[src/rtl/dcm_lock_sequencer_if.sv]
// Handshake bundle between the DCM lock sequencer and the DCM chain / user logic.
// The sequencer drives the DCM resets and status; the environment drives lock and restart.
interface dcm_lock_sequencer_if #(
    parameter int NUM_STAGES  = 4,
    parameter int MAX_RETRIES = 3
);
    localparam int SW = (NUM_STAGES > 1) ? $clog2(NUM_STAGES) : 1;
    localparam int RW = (MAX_RETRIES > 0) ? $clog2(MAX_RETRIES + 1) : 1;

    logic [NUM_STAGES-1:0] stage_locked;
    logic                  restart;
    logic [NUM_STAGES-1:0] stage_rst;
    logic                  sys_rst_n;
    logic                  clk_locked;
    logic                  fault;
    logic [SW-1:0]         active_stage;
    logic [RW-1:0]         retry_count;

    modport master (
        input  stage_locked, restart,
        output stage_rst, sys_rst_n, clk_locked, fault, active_stage, retry_count
    );

    modport slave (
        output stage_locked, restart,
        input  stage_rst, sys_rst_n, clk_locked, fault, active_stage, retry_count
    );
endinterface

[src/rtl/dcm_lock_sequencer.sv]
// Releases a chain of cascaded DCMs one stage at a time, retries the whole chain on
// lock timeout, re-sequences from the first stage that loses lock, and gates user reset.
module dcm_lock_sequencer #(
    parameter int NUM_STAGES    = 4,
    parameter int RST_CYCLES    = 4,
    parameter int LOCK_TIMEOUT  = 1024,
    parameter int SETTLE_CYCLES = 64,
    parameter int MAX_RETRIES   = 3
) (
    input  logic                 clk,
    input  logic                 rst_n,
    dcm_lock_sequencer_if.master bus
);
    localparam int SW      = (NUM_STAGES > 1) ? $clog2(NUM_STAGES) : 1;
    localparam int RW      = (MAX_RETRIES > 0) ? $clog2(MAX_RETRIES + 1) : 1;
    localparam int M01     = (RST_CYCLES > LOCK_TIMEOUT) ? RST_CYCLES : LOCK_TIMEOUT;
    localparam int CNT_MAX = (M01 > SETTLE_CYCLES) ? M01 : SETTLE_CYCLES;
    localparam int CW      = $clog2(CNT_MAX + 1);

    localparam logic [SW-1:0] LAST_STAGE   = SW'(NUM_STAGES - 1);
    localparam logic [RW-1:0] RETRY_LIMIT  = RW'(MAX_RETRIES);
    localparam logic [CW-1:0] RST_LAST     = CW'(RST_CYCLES - 1);
    localparam logic [CW-1:0] TIMEOUT_LAST = CW'(LOCK_TIMEOUT - 1);
    localparam logic [CW-1:0] SETTLE_LAST  = CW'(SETTLE_CYCLES - 1);

    typedef enum logic [2:0] {
        ST_HOLD, ST_WAIT, ST_SETTLE, ST_RUN, ST_FAULT
    } state_t;

    state_t                state_reg, state_next;
    logic [SW-1:0]         cur_reg, cur_next;
    logic [CW-1:0]         cnt_reg, cnt_next, cnt_inc;
    logic [RW-1:0]         retries_reg, retries_next;
    logic [NUM_STAGES-1:0] sync_reg, lock_s_reg;
    logic [NUM_STAGES-1:0] stage_rst_reg, stage_rst_next;
    logic                  sys_rst_n_reg, sys_rst_n_next;
    logic                  clk_locked_reg, clk_locked_next;
    logic                  fault_reg, fault_next;
    logic                  any_low, lower_low;
    logic [SW-1:0]         low_idx, lower_idx;

    // LOCKED_OUT is asynchronous to the board clock; every decision uses lock_s_reg.
    always_ff @(posedge clk or negedge rst_n) begin
        if (!rst_n) begin
            sync_reg   <= '0;
            lock_s_reg <= '0;
        end else begin
            sync_reg   <= bus.stage_locked;
            lock_s_reg <= sync_reg;
        end
    end

    always_ff @(posedge clk or negedge rst_n) begin
        if (!rst_n) begin
            state_reg      <= ST_HOLD;
            cur_reg        <= '0;
            cnt_reg        <= '0;
            retries_reg    <= '0;
            stage_rst_reg  <= '1;
            sys_rst_n_reg  <= 1'b0;
            clk_locked_reg <= 1'b0;
            fault_reg      <= 1'b0;
        end else begin
            state_reg      <= state_next;
            cur_reg        <= cur_next;
            cnt_reg        <= cnt_next;
            retries_reg    <= retries_next;
            stage_rst_reg  <= stage_rst_next;
            sys_rst_n_reg  <= sys_rst_n_next;
            clk_locked_reg <= clk_locked_next;
            fault_reg      <= fault_next;
        end
    end

    // Lowest unlocked stage overall, and lowest unlocked stage below the one being sequenced.
    always_comb begin
        any_low   = 1'b0;
        low_idx   = '0;
        lower_low = 1'b0;
        lower_idx = '0;
        for (int i = NUM_STAGES - 1; i >= 0; i--) begin
            if (!lock_s_reg[i]) begin
                any_low = 1'b1;
                low_idx = SW'(i);
                if (SW'(i) < cur_reg) begin
                    lower_low = 1'b1;
                    lower_idx = SW'(i);
                end
            end
        end
    end

    assign cnt_inc = (cnt_reg == '1) ? cnt_reg : cnt_reg + CW'(1);

    always_comb begin
        state_next   = state_reg;
        cur_next     = cur_reg;
        cnt_next     = cnt_reg;
        retries_next = retries_reg;
        if (bus.restart) begin
            state_next   = ST_HOLD;
            cur_next     = '0;
            cnt_next     = '0;
            retries_next = '0;
        end else begin
            case (state_reg)
                ST_HOLD: begin
                    if (cnt_reg >= RST_LAST) begin
                        state_next = ST_WAIT;
                        cnt_next   = '0;
                    end else begin
                        cnt_next = cnt_inc;
                    end
                end
                ST_WAIT: begin
                    if (!lock_s_reg[cur_reg] && cnt_reg >= TIMEOUT_LAST) begin
                        cnt_next = '0;
                        if (retries_reg >= RETRY_LIMIT) begin
                            state_next = ST_FAULT;
                        end else begin
                            state_next   = ST_HOLD;
                            cur_next     = '0;
                            retries_next = retries_reg + RW'(1);
                        end
                    end else if (lower_low) begin
                        state_next = ST_HOLD;
                        cur_next   = lower_idx;
                        cnt_next   = '0;
                    end else if (lock_s_reg[cur_reg]) begin
                        if (cur_reg == LAST_STAGE) begin
                            // The cycle that saw the final lock counts as the first settled cycle.
                            state_next = ST_SETTLE;
                            cnt_next   = CW'(1);
                        end else begin
                            state_next = ST_HOLD;
                            cur_next   = cur_reg + SW'(1);
                            cnt_next   = '0;
                        end
                    end else begin
                        cnt_next = cnt_inc;
                    end
                end
                ST_SETTLE: begin
                    if (any_low) begin
                        state_next = ST_HOLD;
                        cur_next   = low_idx;
                        cnt_next   = '0;
                    end else if (cnt_reg >= SETTLE_LAST) begin
                        state_next   = ST_RUN;
                        cnt_next     = '0;
                        retries_next = '0;
                    end else begin
                        cnt_next = cnt_inc;
                    end
                end
                ST_RUN: begin
                    if (any_low) begin
                        state_next = ST_HOLD;
                        cur_next   = low_idx;
                        cnt_next   = '0;
                    end
                end
                ST_FAULT: begin
                    state_next = ST_FAULT;
                end
                default: begin
                    state_next = ST_HOLD;
                    cur_next   = '0;
                    cnt_next   = '0;
                end
            endcase
        end
    end

    // Outputs are decoded from the next state so that they register together with it.
    always_comb begin
        sys_rst_n_next  = (state_next == ST_RUN);
        clk_locked_next = (state_next == ST_RUN);
        fault_next      = (state_next == ST_FAULT);
    end

    generate
        for (genvar gi = 0; gi < NUM_STAGES; gi++) begin : g_stage_rst
            assign stage_rst_next[gi] = (state_next == ST_FAULT)
                                     || ((state_next == ST_HOLD) && (SW'(gi) >= cur_next))
                                     || ((state_next == ST_WAIT) && (SW'(gi) >  cur_next));
        end
    endgenerate

    assign bus.stage_rst    = stage_rst_reg;
    assign bus.sys_rst_n    = sys_rst_n_reg;
    assign bus.clk_locked   = clk_locked_reg;
    assign bus.fault        = fault_reg;
    assign bus.active_stage = cur_reg;
    assign bus.retry_count  = retries_reg;
endmodule

[src/flat_wrapper.sv]
// flat-port wrapper written by rule: the top's interface ports become plain ports
module dcm_lock_sequencer_flat 
#(
    parameter int NUM_STAGES    = 4,
    parameter int RST_CYCLES    = 4,
    parameter int LOCK_TIMEOUT  = 1024,
    parameter int SETTLE_CYCLES = 64,
    parameter int MAX_RETRIES   = 3
)
  (clk, rst_n, bus_stage_locked, bus_restart, bus_stage_rst, bus_sys_rst_n, bus_clk_locked, bus_fault, bus_active_stage, bus_retry_count);
  dcm_lock_sequencer_if #(.NUM_STAGES(NUM_STAGES), .MAX_RETRIES(MAX_RETRIES)) bus_i ();
  input  logic clk;
  input  logic rst_n;
  input wire logic [$bits(bus_i.stage_locked)-1:0] bus_stage_locked;
  input wire logic [$bits(bus_i.restart)-1:0] bus_restart;
  output wire logic [$bits(bus_i.stage_rst)-1:0] bus_stage_rst;
  output wire logic [$bits(bus_i.sys_rst_n)-1:0] bus_sys_rst_n;
  output wire logic [$bits(bus_i.clk_locked)-1:0] bus_clk_locked;
  output wire logic [$bits(bus_i.fault)-1:0] bus_fault;
  output wire logic [$bits(bus_i.active_stage)-1:0] bus_active_stage;
  output wire logic [$bits(bus_i.retry_count)-1:0] bus_retry_count;
  assign bus_i.stage_locked = bus_stage_locked;
  assign bus_i.restart = bus_restart;
  assign bus_stage_rst = bus_i.stage_rst;
  assign bus_sys_rst_n = bus_i.sys_rst_n;
  assign bus_clk_locked = bus_i.clk_locked;
  assign bus_fault = bus_i.fault;
  assign bus_active_stage = bus_i.active_stage;
  assign bus_retry_count = bus_i.retry_count;
  dcm_lock_sequencer #(.NUM_STAGES(NUM_STAGES), .RST_CYCLES(RST_CYCLES), .LOCK_TIMEOUT(LOCK_TIMEOUT), .SETTLE_CYCLES(SETTLE_CYCLES), .MAX_RETRIES(MAX_RETRIES)) u_core (.clk(clk), .rst_n(rst_n), .bus(bus_i));
endmodule
[config.mk]
export PLATFORM = ihp-sg13g2
export DESIGN_NAME = dcm_lock_sequencer_flat
export DESIGN_NICKNAME = d
export VERILOG_FILES = /design/src/rtl/dcm_lock_sequencer_if.sv /design/src/rtl/dcm_lock_sequencer.sv /design/src/flat_wrapper.sv
export SDC_FILE = /design/constraint.sdc
export NUM_CORES = 1
export LEC_CHECK = 0
export BUFFER_PORTS_ARGS = -buffer_cell sg13g2_buf_2
export CORE_MARGIN = 25
export CORE_UTILIZATION = 45
export DETAILED_ROUTE_END_ITERATION = 10
export HOLD_SLACK_MARGIN = 0.03
export MAX_ROUTING_LAYER = Metal4
export PLACE_DENSITY = 0.72
export REMOVE_ABC_BUFFERS = 1
export SKIP_CTS_REPAIR_TIMING = 1
export SLEW_MARGIN = 30
export SYNTH_ARGS = -nofsm -noshare
export SYNTH_HDL_FRONTEND = slang
export SYNTH_SLANG_ARGS = --single-unit
[constraint.sdc]
create_clock -name clk -period 1.7 [get_ports clk]
set_input_delay 0.17 -clock clk [delete_from_list [all_inputs] [get_ports clk]]
set_output_delay 0.17 -clock clk [all_outputs]
set_load 0.1 [all_outputs]
[ihp-sg13g2_excerpts/config.mk]
# Excerpt of ihp-sg13g2/config.mk
# The design's config.mk overrides what is set with ?=.
export DONT_USE_CELLS += \
sg13g2_lgcp_1 \
sg13g2_sighold \
sg13g2_slgcp_1 \
sg13g2_dfrbp_2
export MIN_ROUTING_LAYER    ?= Metal2
export MAX_ROUTING_LAYER    ?= Metal5
[ihp-sg13g2_excerpts/tech.lef]
# Excerpt of ihp-sg13g2/lef/sg13g2_tech.lef
LAYER Metal1
  TYPE ROUTING ;
  DIRECTION HORIZONTAL ;
  PITCH 0.42 ;
  WIDTH 0.16 ;
END Metal1
LAYER Metal2
  TYPE ROUTING ;
  DIRECTION VERTICAL ;
  PITCH 0.48 ;
  WIDTH 0.20 ;
END Metal2
LAYER Metal3
  TYPE ROUTING ;
  DIRECTION HORIZONTAL ;
  PITCH 0.42 ;
  WIDTH 0.20 ;
END Metal3
LAYER Metal4
  TYPE ROUTING ;
  DIRECTION VERTICAL ;
  PITCH 0.48 ;
  WIDTH 0.20 ;
END Metal4
LAYER Metal5
  TYPE ROUTING ;
  DIRECTION HORIZONTAL ;
  PITCH 0.42 ;
  WIDTH 0.20 ;
END Metal5
# Excerpt of ihp-sg13g2/lef/sg13g2_stdcell.lef
SITE CoreSite
  CLASS CORE ;
  SIZE 0.48 BY 3.78 ;
END CoreSite
[ihp-sg13g2_excerpts/setRC.tcl]
# Excerpt of ihp-sg13g2/setRC.tcl
# Resistance in kohm and capacitance in pF, per um of wire. Final timing uses extracted values instead.
set_layer_rc -layer Metal2 -resistance 2.53519E-03 -capacitance 1.69121E-04
set_layer_rc -layer Metal3 -resistance 1.54329E-03 -capacitance 1.82832E-04
set_layer_rc -layer Metal4 -resistance 6.31424E-04 -capacitance 1.66454E-04
set_layer_rc -layer Metal5 -resistance 6.84051E-04 -capacitance 8.57431E-05
set_wire_rc -signal -resistance 2.07259E-03 -capacitance 1.73072E-04
set_wire_rc -clock -resistance 2.48603E-03 -capacitance 1.44812E-04
[ihp-sg13g2_excerpts/cells.lib]
/* An excerpt, not the whole library; the values are those that the flow read. Cells: for some kinds
   of gate, the type with the most total area after synthesis (run 1). Some cells of the worst setup
   path after layout (run 1) are included. Some of that path's arcs have their delay table, with
   only the index points near the path's slews and loads. Of an arc's conditions, only those that
   set its delay on the path are kept. Further tables are examples, with their first few index
   points only. Everything else is left out. */
/* ihp-sg13g2/lib/sg13g2_stdcell_typ_1p20V_25C.lib */
library (sg13g2_stdcell_typ_1p20V_25C) {
  delay_model : table_lookup;
  capacitive_load_unit (1,pf);
  leakage_power_unit : "1pW";
  time_unit : "1ns";
  voltage_unit : "1V";
  nom_temperature : 25;
  nom_voltage : 1.2;
  operating_conditions (sg13g2_stdcell_typ_1p20V_25C) {
    process : 1;
    temperature : 25;
    voltage : 1.2;
  }
  power_lut_template (POWER_7x7ds1) {
    variable_1 : input_transition_time;
    variable_2 : total_output_net_capacitance;
  }
  lu_table_template (TIMING_DELAY_7x7ds1) {
    variable_1 : input_net_transition;
    variable_2 : total_output_net_capacitance;
  }
  power_lut_template (passive_POWER_7x1ds1) {
    variable_1 : input_transition_time;
  }
  cell (sg13g2_and3_1) {
    area : 12.7008;
    pin (X) {
      direction : "output";
      function : "(A*B*C)";
      timing () {
        related_pin : "A";
        timing_sense : positive_unate;
        timing_type : combinational;
        cell_fall (TIMING_DELAY_7x7ds1) {
          index_1 ("0.0966, 0.174, 0.3294, 0.6408");
          index_2 ("0.001, 0.0234, 0.039");
          values ( \
            "0.0950463, 0.153547, 0.18865", \
            "0.117302, 0.177467, 0.212699", \
            "0.148083, 0.212674, 0.248002", \
            "0.188985, 0.262033, 0.298036" \
          );
        }
      }
    }
    pin (A) {
      direction : "input";
      capacitance : 0.00253572;
    }
    pin (B) {
      direction : "input";
      capacitance : 0.00251441;
    }
    pin (C) {
      direction : "input";
      capacitance : 0.00252248;
    }
  }
  cell (sg13g2_dfrbpq_1) {
    area : 48.9888;
    cell_leakage_power : 510.516;
    pin (Q) {
      direction : "output";
      function : "IQ";
      timing () {
        related_pin : "CLK";
        timing_sense : non_unate;
        timing_type : rising_edge;
        cell_rise (TIMING_DELAY_7x7ds1) {
          index_1 ("0.0186, 0.0966");
          index_2 ("0.0234, 0.039");
          values ( \
            "0.221556, 0.264872", \
            "0.259702, 0.303134" \
          );
        }
      }
    }
    pin (CLK) {
      direction : "input";
      capacitance : 0.00276968;
      internal_power () {
        rise_power (passive_POWER_7x1ds1) {
          index_1 ("0.0186, 0.0966");
          values ( \
            "0.0110468, 0.0106605" \
          );
        }
      }
    }
    pin (D) {
      direction : "input";
      capacitance : 0.00141962;
    }
    pin (RESET_B) {
      direction : "input";
      capacitance : 0.00508666;
    }
    ff (IQ,IQN) {
      clear : "RESET_B'";
      clocked_on : "CLK";
      next_state : "D";
    }
  }
  cell (sg13g2_mux4_1) {
    area : 38.1024;
    pin (X) {
      direction : "output";
      function : "(A0*(!S0*!S1))+(A1*(S0*!S1))+(A2*(!S0*S1))+(A3*(S0*S1))";
      timing () {
        related_pin : "S0";
        timing_sense : negative_unate;
        timing_type : combinational;
        when : "(A2 * !A3 * S1)";
        cell_fall (TIMING_DELAY_7x7ds1) {
          index_1 ("0.0966, 0.174");
          index_2 ("0.001, 0.0234, 0.039");
          values ( \
            "0.234428, 0.315231, 0.355565", \
            "0.259685, 0.3404, 0.380296" \
          );
        }
      }
    }
    pin (A0) {
      direction : "input";
      capacitance : 0.0027824;
    }
    pin (A1) {
      direction : "input";
      capacitance : 0.00275974;
    }
    pin (A2) {
      direction : "input";
      capacitance : 0.00278105;
    }
    pin (A3) {
      direction : "input";
      capacitance : 0.00284281;
    }
    pin (S0) {
      direction : "input";
      capacitance : 0.00824878;
    }
    pin (S1) {
      direction : "input";
      capacitance : 0.00501805;
    }
  }
  cell (sg13g2_nand2_1) {
    area : 7.2576;
    cell_leakage_power : 81.2456;
    pin (Y) {
      direction : "output";
      function : "!(A*B)";
    }
    pin (A) {
      direction : "input";
      capacitance : 0.00288593;
    }
    pin (B) {
      direction : "input";
      capacitance : 0.00297812;
    }
  }
  cell (sg13g2_nand4_1) {
    area : 10.8864;
    pin (Y) {
      direction : "output";
      function : "!(A*B*C*D)";
      timing () {
        related_pin : "A";
        timing_sense : negative_unate;
        timing_type : combinational;
        cell_fall (TIMING_DELAY_7x7ds1) {
          index_1 ("0.0186, 0.0966, 0.174");
          index_2 ("0.001, 0.0234");
          values ( \
            "0.0571422, 0.23621", \
            "0.0832838, 0.269501", \
            "0.101703, 0.302745" \
          );
        }
      }
    }
    pin (A) {
      direction : "input";
      capacitance : 0.00287103;
    }
    pin (B) {
      direction : "input";
      capacitance : 0.00301034;
    }
    pin (C) {
      direction : "input";
      capacitance : 0.00302907;
    }
    pin (D) {
      direction : "input";
      capacitance : 0.00299934;
    }
  }
  cell (sg13g2_nor3_2) {
    area : 16.3296;
    pin (Y) {
      direction : "output";
      function : "!(A+B+C)";
      timing () {
        related_pin : "B";
        timing_sense : negative_unate;
        timing_type : combinational;
        cell_rise (TIMING_DELAY_7x7ds1) {
          index_1 ("0.0186, 0.0966");
          index_2 ("0.001, 0.0468");
          values ( \
            "0.0646975, 0.269395", \
            "0.0892436, 0.298488" \
          );
        }
      }
    }
    pin (A) {
      direction : "input";
      capacitance : 0.00575969;
    }
    pin (B) {
      direction : "input";
      capacitance : 0.0057518;
    }
    pin (C) {
      direction : "input";
      capacitance : 0.00557185;
    }
  }
  cell (sg13g2_o21ai_1) {
    area : 9.072;
    cell_leakage_power : 126.64;
    pin (Y) {
      direction : "output";
      function : "!((A1+A2)*B1)";
      timing () {
        related_pin : "A2";
        timing_sense : negative_unate;
        timing_type : combinational;
        cell_rise (TIMING_DELAY_7x7ds1) {
          index_1 ("0.0186, 0.0966, 0.174");
          index_2 ("0.001, 0.0234");
          values ( \
            "0.0584838, 0.216364", \
            "0.0878974, 0.251992", \
            "0.108542, 0.286795" \
          );
        }
      }
      internal_power () {
        related_pin : "B1";
        rise_power (POWER_7x7ds1) {
          index_1 ("0.0186, 0.0966");
          index_2 ("0.001, 0.0234");
          values ( \
            "0.00172614, 0.00224959", \
            "0.00156982, 0.00200902" \
          );
        }
      }
    }
    pin (A1) {
      direction : "input";
      capacitance : 0.00337155;
    }
    pin (A2) {
      direction : "input";
      capacitance : 0.0033406;
    }
    pin (B1) {
      direction : "input";
      capacitance : 0.00320963;
    }
  }
}
# == Cells and area after synthesis (run 1), for the excerpt's cell types ==
# synth_cell_usage
lib_cell,count,total_area_um2
dfrbpq_1,30,1469.7
o21ai_1,17,154.2
nand2_1,16,116.1
mux4_1,1,38.1
nand4_1,3,32.7
nor3_2,2,32.7
and3_1,2,25.4
other types (26),99,941.6
all cells,170,2810.4

# == Slew, load and delay along the final worst setup path (run 1) ==
# Loads are pin plus wire capacitance. Wire resistance can move a delay away from a plain table lookup.
# layout_path_start
path_type,flip-flop to flip-flop
launch_clock_arrival_ns,0.2137
# layout_arcs
lib_cell,pins,edges,input_wire_delay_ns,input_transition_ns,output_load_pF,cell_delay_ns,t_out_ns
dfrbpq_1,CLK->Q,rise->rise,0.0000,0.0348,0.0379,0.2695,0.4832
mux4_1,S0->X,rise->fall,0.0007,0.1589,0.0181,0.3161,0.8000
nor3_2,B->Y,fall->rise,0.0002,0.0875,0.0128,0.1402,0.9404
nand4_1,A->Y,rise->fall,0.0001,0.1178,0.0144,0.2025,1.1430
and3_1,A->X,fall->fall,0.0001,0.1940,0.0162,0.1624,1.3055
nor2_2,B->Y,fall->rise,0.0002,0.0630,0.0100,0.0732,1.3789
nand2b_1,B->Y,rise->fall,0.0000,0.0636,0.0083,0.0844,1.4633
o21ai_1,A2->Y,fall->rise,0.0001,0.0633,0.0044,0.1000,1.5633
# layout_capture
arrival_time_ns,1.5634
required_time_ns,1.7830
path_slack_ns,0.2196

==> impl_metrics.csv, run 1 <==
group,metric,value,unit
run_status,run_status,"finished, final reports clean",
pwr,p_int,1.21,mW
grt,antenna_found_initial,0,
routing,route.detailed.drc,0,
worst_hold_path,hp-class,"in -> reg",
clocking,htree_levels,3,
sta,timing.fmax,675,MHz
logic_synthesis,syn_inst,170,
die,pin_count,18,
worst_setup_path,r2r_slack,0.22,ns
die,start_util,47.5,%
sta,setup_violations,0,
worst_setup_path,slowest_stage,"mux4_1",
sta,slew_headroom,88.7,%
worst_setup_path,cp_max_fo,7,
die,core_area,5910,sq um
logic_synthesis,yosysUniqueCellTypes,33,
clocking,insertion_delay,0.22,ns
clocking,numCtsBuffers,9,
layout,layout_common_cells,"30 x dfrbpq_1, 19 x inv_1, 19 x buf_2",
pwr,powerDensity,457,nW/um^2
worst_setup_path,setup.worst_path.class,"reg -> reg",
die,chipWidth,129,um
grt,first_global_vias,1302,
place,portBuffers,17,
routing,drtAntennaViolNets,0,
logic_synthesis,synth_top_cells_by_area,"dfrbpq_1 52%, o21ai_1 5.5%, nand2_1 4.1%",
worst_setup_path,crit_path_end,"u_core.bus.stage_rst[3]",
logic_synthesis,ys_ff_latch,30,
logic_synthesis,synth_area,2810,sq um
worst_setup_path,critPathArrivalTime,1.56,ns
sta,tightest_slew,0.284,ns
die,die-height,129,um
clocking,clk_path_buf_depth,2,
sta,drv_fanout,0,
grt,grt_pass1_wl,7990,um
grt,grt_remaining_overflow,0,
run,drv_cap,0,
grt,grt_usage,6.22,%
worst_setup_path,crit_start,"u_core.bus.active_stage[1]",
worst_setup_path,cp_cell_sequence,"mux4_1 > nor3_2 > nand4_1 > and3_1 > nor2_2 > nand2b_1 > o21ai_1",
clocking,cts_root_buf,"buf_4",
pwr,pwr-share-seq,67.9,%
layout,final_common_cell,"dfrbpq_1",
pwr,switching_power,0.249,mW
sta,skew,0.00384,ns
sta,hold_violations,0,
sta,min_period,1.48,ns
worst_setup_path,crit_path_end_kind,"flop",
die,fp-row-count,20,
worst_setup_path,reg2reg_depth,7,
worst_setup_path,reg2reg_to,"u_core.bus.stage_rst[3]",
routing,metal3WireLength,2100,um
pwr,power,1.46,mW
routing,dr.pass1.iters,4,
logic_synthesis,avgSynthCellArea,16.5,sq um
sta,fin_tns_setup,0,ns
sta,finalMaxSlewViolations,0,
routing,avgViaCountPerCell,6.47,
layout,drive_gt1_share,17.5,%
worst_setup_path,cpPeakStageDelay,0.32,ns
layout,n_antenna_cell,0,
routing,totalWireLength,5020,um
layout,fin_nets,213,
pwr,leakagePower,182,nW
clocking,cts_tree,"done",
place,place_hpwl,3920,um
pwr,p_clk_share,24.4,%
routing,via_count,1332,
routing,avgRoutedWirePerCell,24.3,um
place,place_congestion,0.576,
die,dieArea,16600,sq um
worst_setup_path,setup.worst_path.start_class,"flop",
clocking,clkTransAtPathRegs,0.04,ns
sta,fin_crit_sh,87.1,%
layout,area_growth,13.8,%
die,taps,0,
sta,rsz0062_at_grt,"no",
pwr,pwr-share-comb,7.7,%
layout,largest_reg_flops,10,
clocking,clkSinkCount,30,
worst_setup_path,required,1.78,ns
grt,grt_max_degree,9,
routing,drt_iter0_drc,108,
worst_setup_path,r2r-start,"u_core.bus.active_stage[1]",
logic_synthesis,yosysTopAreaCell,"dfrbpq_1",
logic_synthesis,ys_seq_area_share,52.3,%
logic_synthesis,yosysWarnings,1,
pwr,ir_drop,2.56,mV
routing,metal2_length,2670,um
logic_synthesis,yosys.area.top_type_share,52.3,%
pwr,switching_share,17.1,%
routing,wl_metal4,247,um
per-layer routing:
layer,up-vias,GRT usage (%),share of wire (%)
Metal4,0,0.114,4.9
Metal5,-,-,0
Metal1,685,-,-
Metal2,604,11.3,53
Metal3,43,7.00,42
cell families (layout without fill, tap and decap cells):
logic type             after synthesis  count (layout)  share of synthesized area [%]
AND/OR/NAND/NOR                     77              77                           25.7
AO/OA/AOI/OAI                       35              35                           12.3
flip-flops                          30              30                           52.3
buffers and inverters               19              55                           4.07
XOR/XNOR                             7               7                           3.62
multiplexers                         2               2                           2.00
final cells by class:
| cell class | instances | area (sq um) |
|---|---|---|
| multi-input combinational | 121 | 1230 |
| timing repair buffer | 27 | 267 |
| clock buffer | 9 | 131 |
| inverter | 17 | 92.5 |
| fill | 339 | 2720 |
| sequential | 30 | 1470 |
| clock inverter | 2 | 10.9 |
through the flow:
step | hold slack, ns | area (sq um) | std cells | setup slack [ns] | util [%]
3_5_place_dp | 0.185 | 2990 | 191 | 0.244 | 50.6
2_1_floorplan | 0.184 | 2790 | 168 | 0.0667 | -
5_1_grt | 0.144 | 3200 | 206 | 0.0934 | 54.0
3_3_place_gp | 0.184 | 2990 | 191 | 0.255 | 50.6
4_1_cts | 0.0288 | 3130 | 202 | 0.231 | 52.9
6_report | 0.161 | 3200 | 206 | 0.220 | 54.0
cell usage after synthesis (all sizes together):
master  number
and2         3
buf          2
a21o         4
nor3         6
inv         17
o21ai       17
nand2       17
mux4         1
or3          3
xor2         1
nand3b       1
nor4         9
or2          2
xnor2        6
nand2b       7
dfrbpq      30
a22oi        2
a21oi       11
nor2        16
and3         2
nand4        3
mux2         1
nor2b        3
nand3        5
a221oi       1
worst min path at each step:
stage / start / to / slack, ns / depth (start not counted)
2_1_floorplan: u_core.sync_reg[0] / u_core.lock_s_reg[0] / 0.18 / 0
3_3_place_gp: u_core.sync_reg[3] / u_core.lock_s_reg[3] / 0.18 / 0
5_1_grt: bus_restart / u_core.state_reg[0] / 0.14 / 2
3_5_place_dp: u_core.sync_reg[3] / u_core.lock_s_reg[3] / 0.19 / 0
4_1_cts: bus_stage_locked[1] / u_core.sync_reg[1] / 0.03 / 1
6_report: bus_restart / u_core.state_reg[0] / 0.16 / 2
power by group through the flow:
stage	Combinational, mW	Clock (mW)	Sequential [mW]
2_1_floorplan	0.0391	0	1.03
3_3_place_gp	0.106	0	1.00
3_5_place_dp	0.108	0	1.00
4_1_cts	0.108	0.369	0.991
5_1_grt	0.122	0.397	0.993
6_report	0.113	0.356	0.991
worst max-delay path: cells and delay by family (launching register included):
family	cells	cell delay, ns
and+or+nand+nor	5	0.65
muxes	1	0.32
DFF	1	0.27
AOI/OAI and AO/OA	1	0.10
Power figures use the tool's default switching activity.
==> inputs of run 2 (changes only) <==
Settings changed: CTS_BUF_LIST from default to sg13g2_buf_16.
==> run 2 against run 1 <==
Sequential share of layout area shrank 2.9 points. Setup slack gained 0.016 ns. Global-route usage up 0.17 points. Critical path type unchanged. Non-clock buffer count decreased by 4. Highest routed layer unchanged. Core utilization up 3.6 points.
==> impl_metrics.csv, run 2 (synthesized netlist as in run 1, its figures left out) <==
group,metric,value,unit
place,pre_cts_ws,0.244,ns
layout,final_common_cell,"dfrbpq_1",
sta,skew,0.00107,ns
clocking,cts_root_buf,"buf_16",
sta,min_period,1.46,ns
routing,avgRoutedWirePerCell,25.0,um
layout,stdcell_count,202,
routing,wl_metal4,189,um
layout,fill_cells,319,
sta,setup_slack,0.236,ns
clocking,insertion_delay,0.16,ns
routing,route.detailed.drc,0,
run_status,run_status,"finished, final reports clean",
grt,grt_pass1_wl,8100,um
routing,totalWireLength,5050,um
worst_setup_path,reg2reg_to,"u_core.bus.stage_rst[3]",
grt,first_global_vias,1305,
run,drv_cap,0,
place,place_hpwl,3920,um
layout,drive_gt1_share,17.8,%
grt,grt_max_degree,9,
clocking,clkSinkCount,30,
worst_setup_path,cp_max_fo,7,
layout,largest_reg_flops,10,
worst_setup_path,reg2reg_depth,7,
die,start_util,47.5,%
sta,fin_crit_sh,86.1,%
routing,dr.pass1.iters,4,
die,dieArea,16600,sq um
worst_setup_path,crit_path_end_kind,"flop",
worst_setup_path,crit_path_end,"u_core.bus.stage_rst[3]",
clocking,htree_levels,3,
layout,layout_common_cells,"30 x dfrbpq_1, 19 x inv_1, 19 x buf_2",
sta,hold_violations,0,
routing,drt_iter0_drc,87,
layout,fin_nets,209,
layout,area_growth,21.3,%
sta,tightest_slew,0.284,ns
worst_hold_path,hold_depth,1,
die,fp-row-count,20,
sta,fin_tns_setup,0,ns
grt,grt_remaining_overflow,0,
die,chipWidth,129,um
sta,slew_headroom,88.7,%
pwr,leakagePower,178,nW
worst_setup_path,crit_start,"u_core.bus.active_stage[1]",
worst_setup_path,r2r-start,"u_core.bus.active_stage[1]",
place,portBuffers,17,
worst_setup_path,r2r_slack,0.24,ns
routing,metal3WireLength,2070,um
routing,via_count,1309,
routing,drtAntennaViolNets,0,
pwr,power,2.13,mW
sta,finalMaxSlewViolations,0,
worst_setup_path,setup.worst_path.start_class,"flop",
clocking,numCtsBuffers,9,
worst_setup_path,setup.worst_path.class,"reg -> reg",
pwr,ir_drop,3.20,mV
grt,antenna_found_initial,0,
die,pin_count,18,
grt,grt_usage,6.39,%
die,core_area,5910,sq um
layout,n_antenna_cell,0,
worst_setup_path,critPathArrivalTime,1.49,ns
place,place_congestion,0.576,
place,dp_cells,191,
pwr,powerDensity,624,nW/um^2
die,taps,0,
worst_setup_path,required,1.72,ns
sta,setup_violations,0,
routing,metal2_length,2780,um
clocking,clk_path_buf_depth,2,
clocking,clkTransAtPathRegs,0.02,ns
sta,timing.fmax,683,MHz
sta,rsz0062_at_grt,"no",
routing,avgViaCountPerCell,6.48,
worst_hold_path,hp-class,"in -> reg",
die,die-height,129,um
sta,drv_fanout,0,
layout,fin_util,57.6,%
clocking,cts_tree,"done",
-- run 2: changes by cell type in the layout (fill, tap and decap cells not counted) --
cell           previous run  this run
buf_16                    0         9
dlygate4sd3_1             4         0
buf_4                     9         0
-- run 2: final cells by class --
type                       count  area, sq um  share of cell area, %
clock buffer                   9          408                   12.0
clock inverter                 2         10.9                  0.319
inverter                      17         92.5                   2.71
multi-input combinational    121         1230                   36.0
sequential                    30         1470                   43.1
timing repair buffer          23          201                   5.91
-- run 2: metrics by stage --
| stage | area, sq um | hold WS [ns] |
|---|---|---|
| floorplan | 2790 | 0.184 |
| global placement | 2990 | 0.184 |
| detailed placement | 2990 | 0.185 |
| CTS | 3410 | 0.0866 |
| global route | 3410 | 0.0824 |
| finish | 3410 | 0.0996 |
-- run 2: worst max-delay path: stages (launching register included) --
cell and delay [ns]:
dfrbpq_1 0.26, mux4_1 0.31, nor3_2 0.14, nand4_1 0.20
and3_1 0.16, nor2_2 0.07, nand2b_1 0.08, o21ai_1 0.10
-- run 2: worst min-delay path by stage --
| stage | start | endpoint | slack [ns] |
|---|---|---|---|
| global route | bus_stage_locked[1] | u_core.sync_reg[1] | 0.08 |
| detailed placement | u_core.sync_reg[3] | u_core.lock_s_reg[3] | 0.19 |
| floorplan | u_core.sync_reg[0] | u_core.lock_s_reg[0] | 0.18 |
| CTS | bus_stage_locked[1] | u_core.sync_reg[1] | 0.09 |
| finish | bus_stage_locked[1] | u_core.sync_reg[1] | 0.1 |
| global placement | u_core.sync_reg[3] | u_core.lock_s_reg[3] | 0.18 |
-- run 2: power breakdown --
| part | internal (mW) | total, mW | switching [mW] |
|---|---|---|---|
| Sequential | 0.981 | 0.995 | 0.0146 |
| Clock | 0.770 | 1.02 | 0.254 |
| Combinational | 0.0325 | 0.107 | 0.0749 |
-- run 2: routing by layer --
metal,GRT usage (%),up-vias,part of all wire (%)
Metal5,-,-,0
Metal4,0.114,0,3.7
Metal1,-,674,-
Metal3,6.96,37,41
Metal2,11.9,598,55
==> inputs of run 3 (changes only) <==
Settings changed: CELL_PAD_IN_SITES_DETAIL_PLACEMENT from default to 0, CELL_PAD_IN_SITES_GLOBAL_PLACEMENT from default to 2, CORE_UTILIZATION 45 to 38, PLACE_DENSITY 0.72 to 0.85, RECOVER_POWER from default to 100.
==> run 3 against run 2 <==
Via count down 1.4%. Global-route usage down 0.95 points. Critical path depth unchanged. Core utilization down 10 points. Count of clock-buffer cells in the layout unchanged. Sequential power about the same. Highest routed layer unchanged.
==> impl_metrics.csv, run 3 (synthesized netlist as in run 1, its figures left out) <==
group,metric,value,unit
worst_setup_path,required,1.72,ns
routing,totalWireLength,4790,um
grt,grt.busiest_layer,"Metal2",
layout,fill_cells,418,
routing,route.detailed.drc,0,
routing,dr.pass1.iters,4,
grt,grt_remaining_overflow,0,
grt,grtUsagemetal3,6.36,%
clocking,clkTransAtPathRegs,0.02,ns
place,portBuffers,17,
sta,fin_crit_sh,89.8,%
layout,largest_reg_flops,10,
worst_setup_path,crit_buf_inv,0,
layout,drive_gt1_share,9.31,%
pwr,powerDensity,628,nW/um^2
worst_setup_path,setup.worst_path.start_class,"flop",
layout,area_growth,20.2,%
layout,layout_common_cells,"30 x dfrbpq_1, 20 x buf_1, 19 x inv_1",
die,core_area,7110,sq um
sta,drv_fanout,0,
run_status,run_status,"finished, final reports clean",
worst_setup_path,critPathTopFamily,"simple AND/OR/NAND/NOR gates",
pwr,ir_drop,3.03,mV
layout,fin_util,47.5,%
die,chipWidth,136,um
routing,drt_iter0_drc,58,
clocking,cts_tree,"done",
sta,rsz0062_at_grt,"no",
sta,finalMaxSlewViolations,0,
worst_setup_path,setup.worst_path.class,"reg -> reg",
grt,use_metal2,9.68,%
worst_setup_path,cp_max_fo,7,
layout,multi_input_area,1210,sq um
run,drv_cap,0,
sta,timing.fmax,655,MHz
worst_setup_path,crit_path_end_kind,"flop",
worst_setup_path,cpPeakStageDelay,0.30,ns
worst_hold_path,hp-class,"in -> reg",
place,place_congestion,0.598,
layout,seq_area,1470,sq um
worst_setup_path,cp_cell_sequence,"mux4_1 > nor3_1 > nand4_1 > and3_1 > nor2_2 > nand2b_1 > o21ai_1",
layout,fin_nets,211,
die,pin_count,18,
routing,avgRoutedWirePerCell,23.5,um
clocking,insertion_delay,0.16,ns
clocking,clk_path_buf_depth,2,
routing,avgViaCountPerCell,6.33,
sta,fin_tns_setup,0,ns
grt,grt_pass1_wl,7780,um
clocking,htree_levels,3,
sta,skew,0.00426,ns
die,start_util,39.6,%
place,place_hpwl,3830,um
die,taps,0,
pwr,leakagePower,253,nW
worst_setup_path,critPathArrivalTime,1.55,ns
sta,slew_headroom,82.8,%
sta,hold_violations,0,
sta,setup_violations,0,
clocking,numCtsBuffers,9,
routing,via_count,1291,
grt,grt_usage,5.44,%
die,dieArea,18500,sq um
worst_setup_path,r2r_slack,0.17,ns
sta,tightest_slew,0.431,ns
grt,grt_max_degree,9,
clocking,cts_root_buf,"buf_16",
worst_setup_path,slowest_stage,"mux4_1",
layout,n_antenna_cell,0,
sta,min_period,1.53,ns
die,fp-row-count,22,
die,die-height,136,um
routing,drtAntennaViolNets,0,
clocking,clkSinkCount,30,
grt,antenna_found_initial,0,
grt,use_metal4,0,%
layout,final_common_cell,"dfrbpq_1",
grt,first_global_vias,1326,
-- run 3: cell count changes in the layout (fill, tap and decap cells not counted), sizes merged --
cell | previous run | this run
buf | 32 | 34
-- run 3: final cells by class --
type	instances	share of cell area (%)
flip-flops and latches	30	43.5
multi-input cells	121	35.7
clock buffers	9	12.1
repair buffers	25	5.64
inverters	17	2.74
clock inverters	2	0.322
-- run 3: worst reg2reg max path, stage by stage, from the launching register on --
cell and delay (ns):
dfrbpq_1 0.26, mux4_1 0.30, nor3_1 0.18, nand4_1 0.23, and3_1 0.16, nor2_2 0.09
nand2b_1 0.09, o21ai_1 0.09
-- run 3: path summary, 6_finish.rpt --
kind / start / end / cells after the start
max in group asynchronous: rst_n / u_core.bus.stage_rst[0] / 3
setup / recovery: u_core.bus.active_stage[1] / u_core.bus.stage_rst[3] / 7
setup reg to reg: u_core.bus.active_stage[1] / u_core.bus.stage_rst[3] / 7
hold / removal: bus_stage_locked[3] / u_core.sync_reg[3] / 1
min in group asynchronous: rst_n / u_core.cnt_reg[2] / 1
hold reg to reg: u_core.sync_reg[1] / u_core.lock_s_reg[1] / 0
-- run 3: layer usage --
| metal | up-vias | wire, um |
|---|---|---|
| Metal5 | - | 0 |
| Metal4 | 0 | 150 |
| Metal2 | 575 | 2500 |
| Metal3 | 35 | 2140 |
| Metal1 | 681 | - |
-- run 3: report_power, final --
group          switching [mW]  internal [mW]
sequential             0.0140          0.981
clock                   0.252          0.770
combinational          0.0760         0.0295
-- run 3: metrics by stage --
| step | hold slack, ns | instances | setup slack [ns] | area, sq um | total power [mW] |
|---|---|---|---|---|---|
| global route | 0.0925 | 204 | 0.0717 | 3380 | 2.18 |
| floorplan | 0.184 | 168 | 0.0667 | 2790 | 1.07 |
| global placement | 0.184 | 193 | 0.252 | 3000 | 1.11 |
| finish | 0.101 | 204 | 0.173 | 3380 | 2.12 |
| CTS | 0.0927 | 204 | 0.234 | 3420 | 2.14 |
| detailed placement | 0.186 | 193 | 0.238 | 3000 | 1.11 |
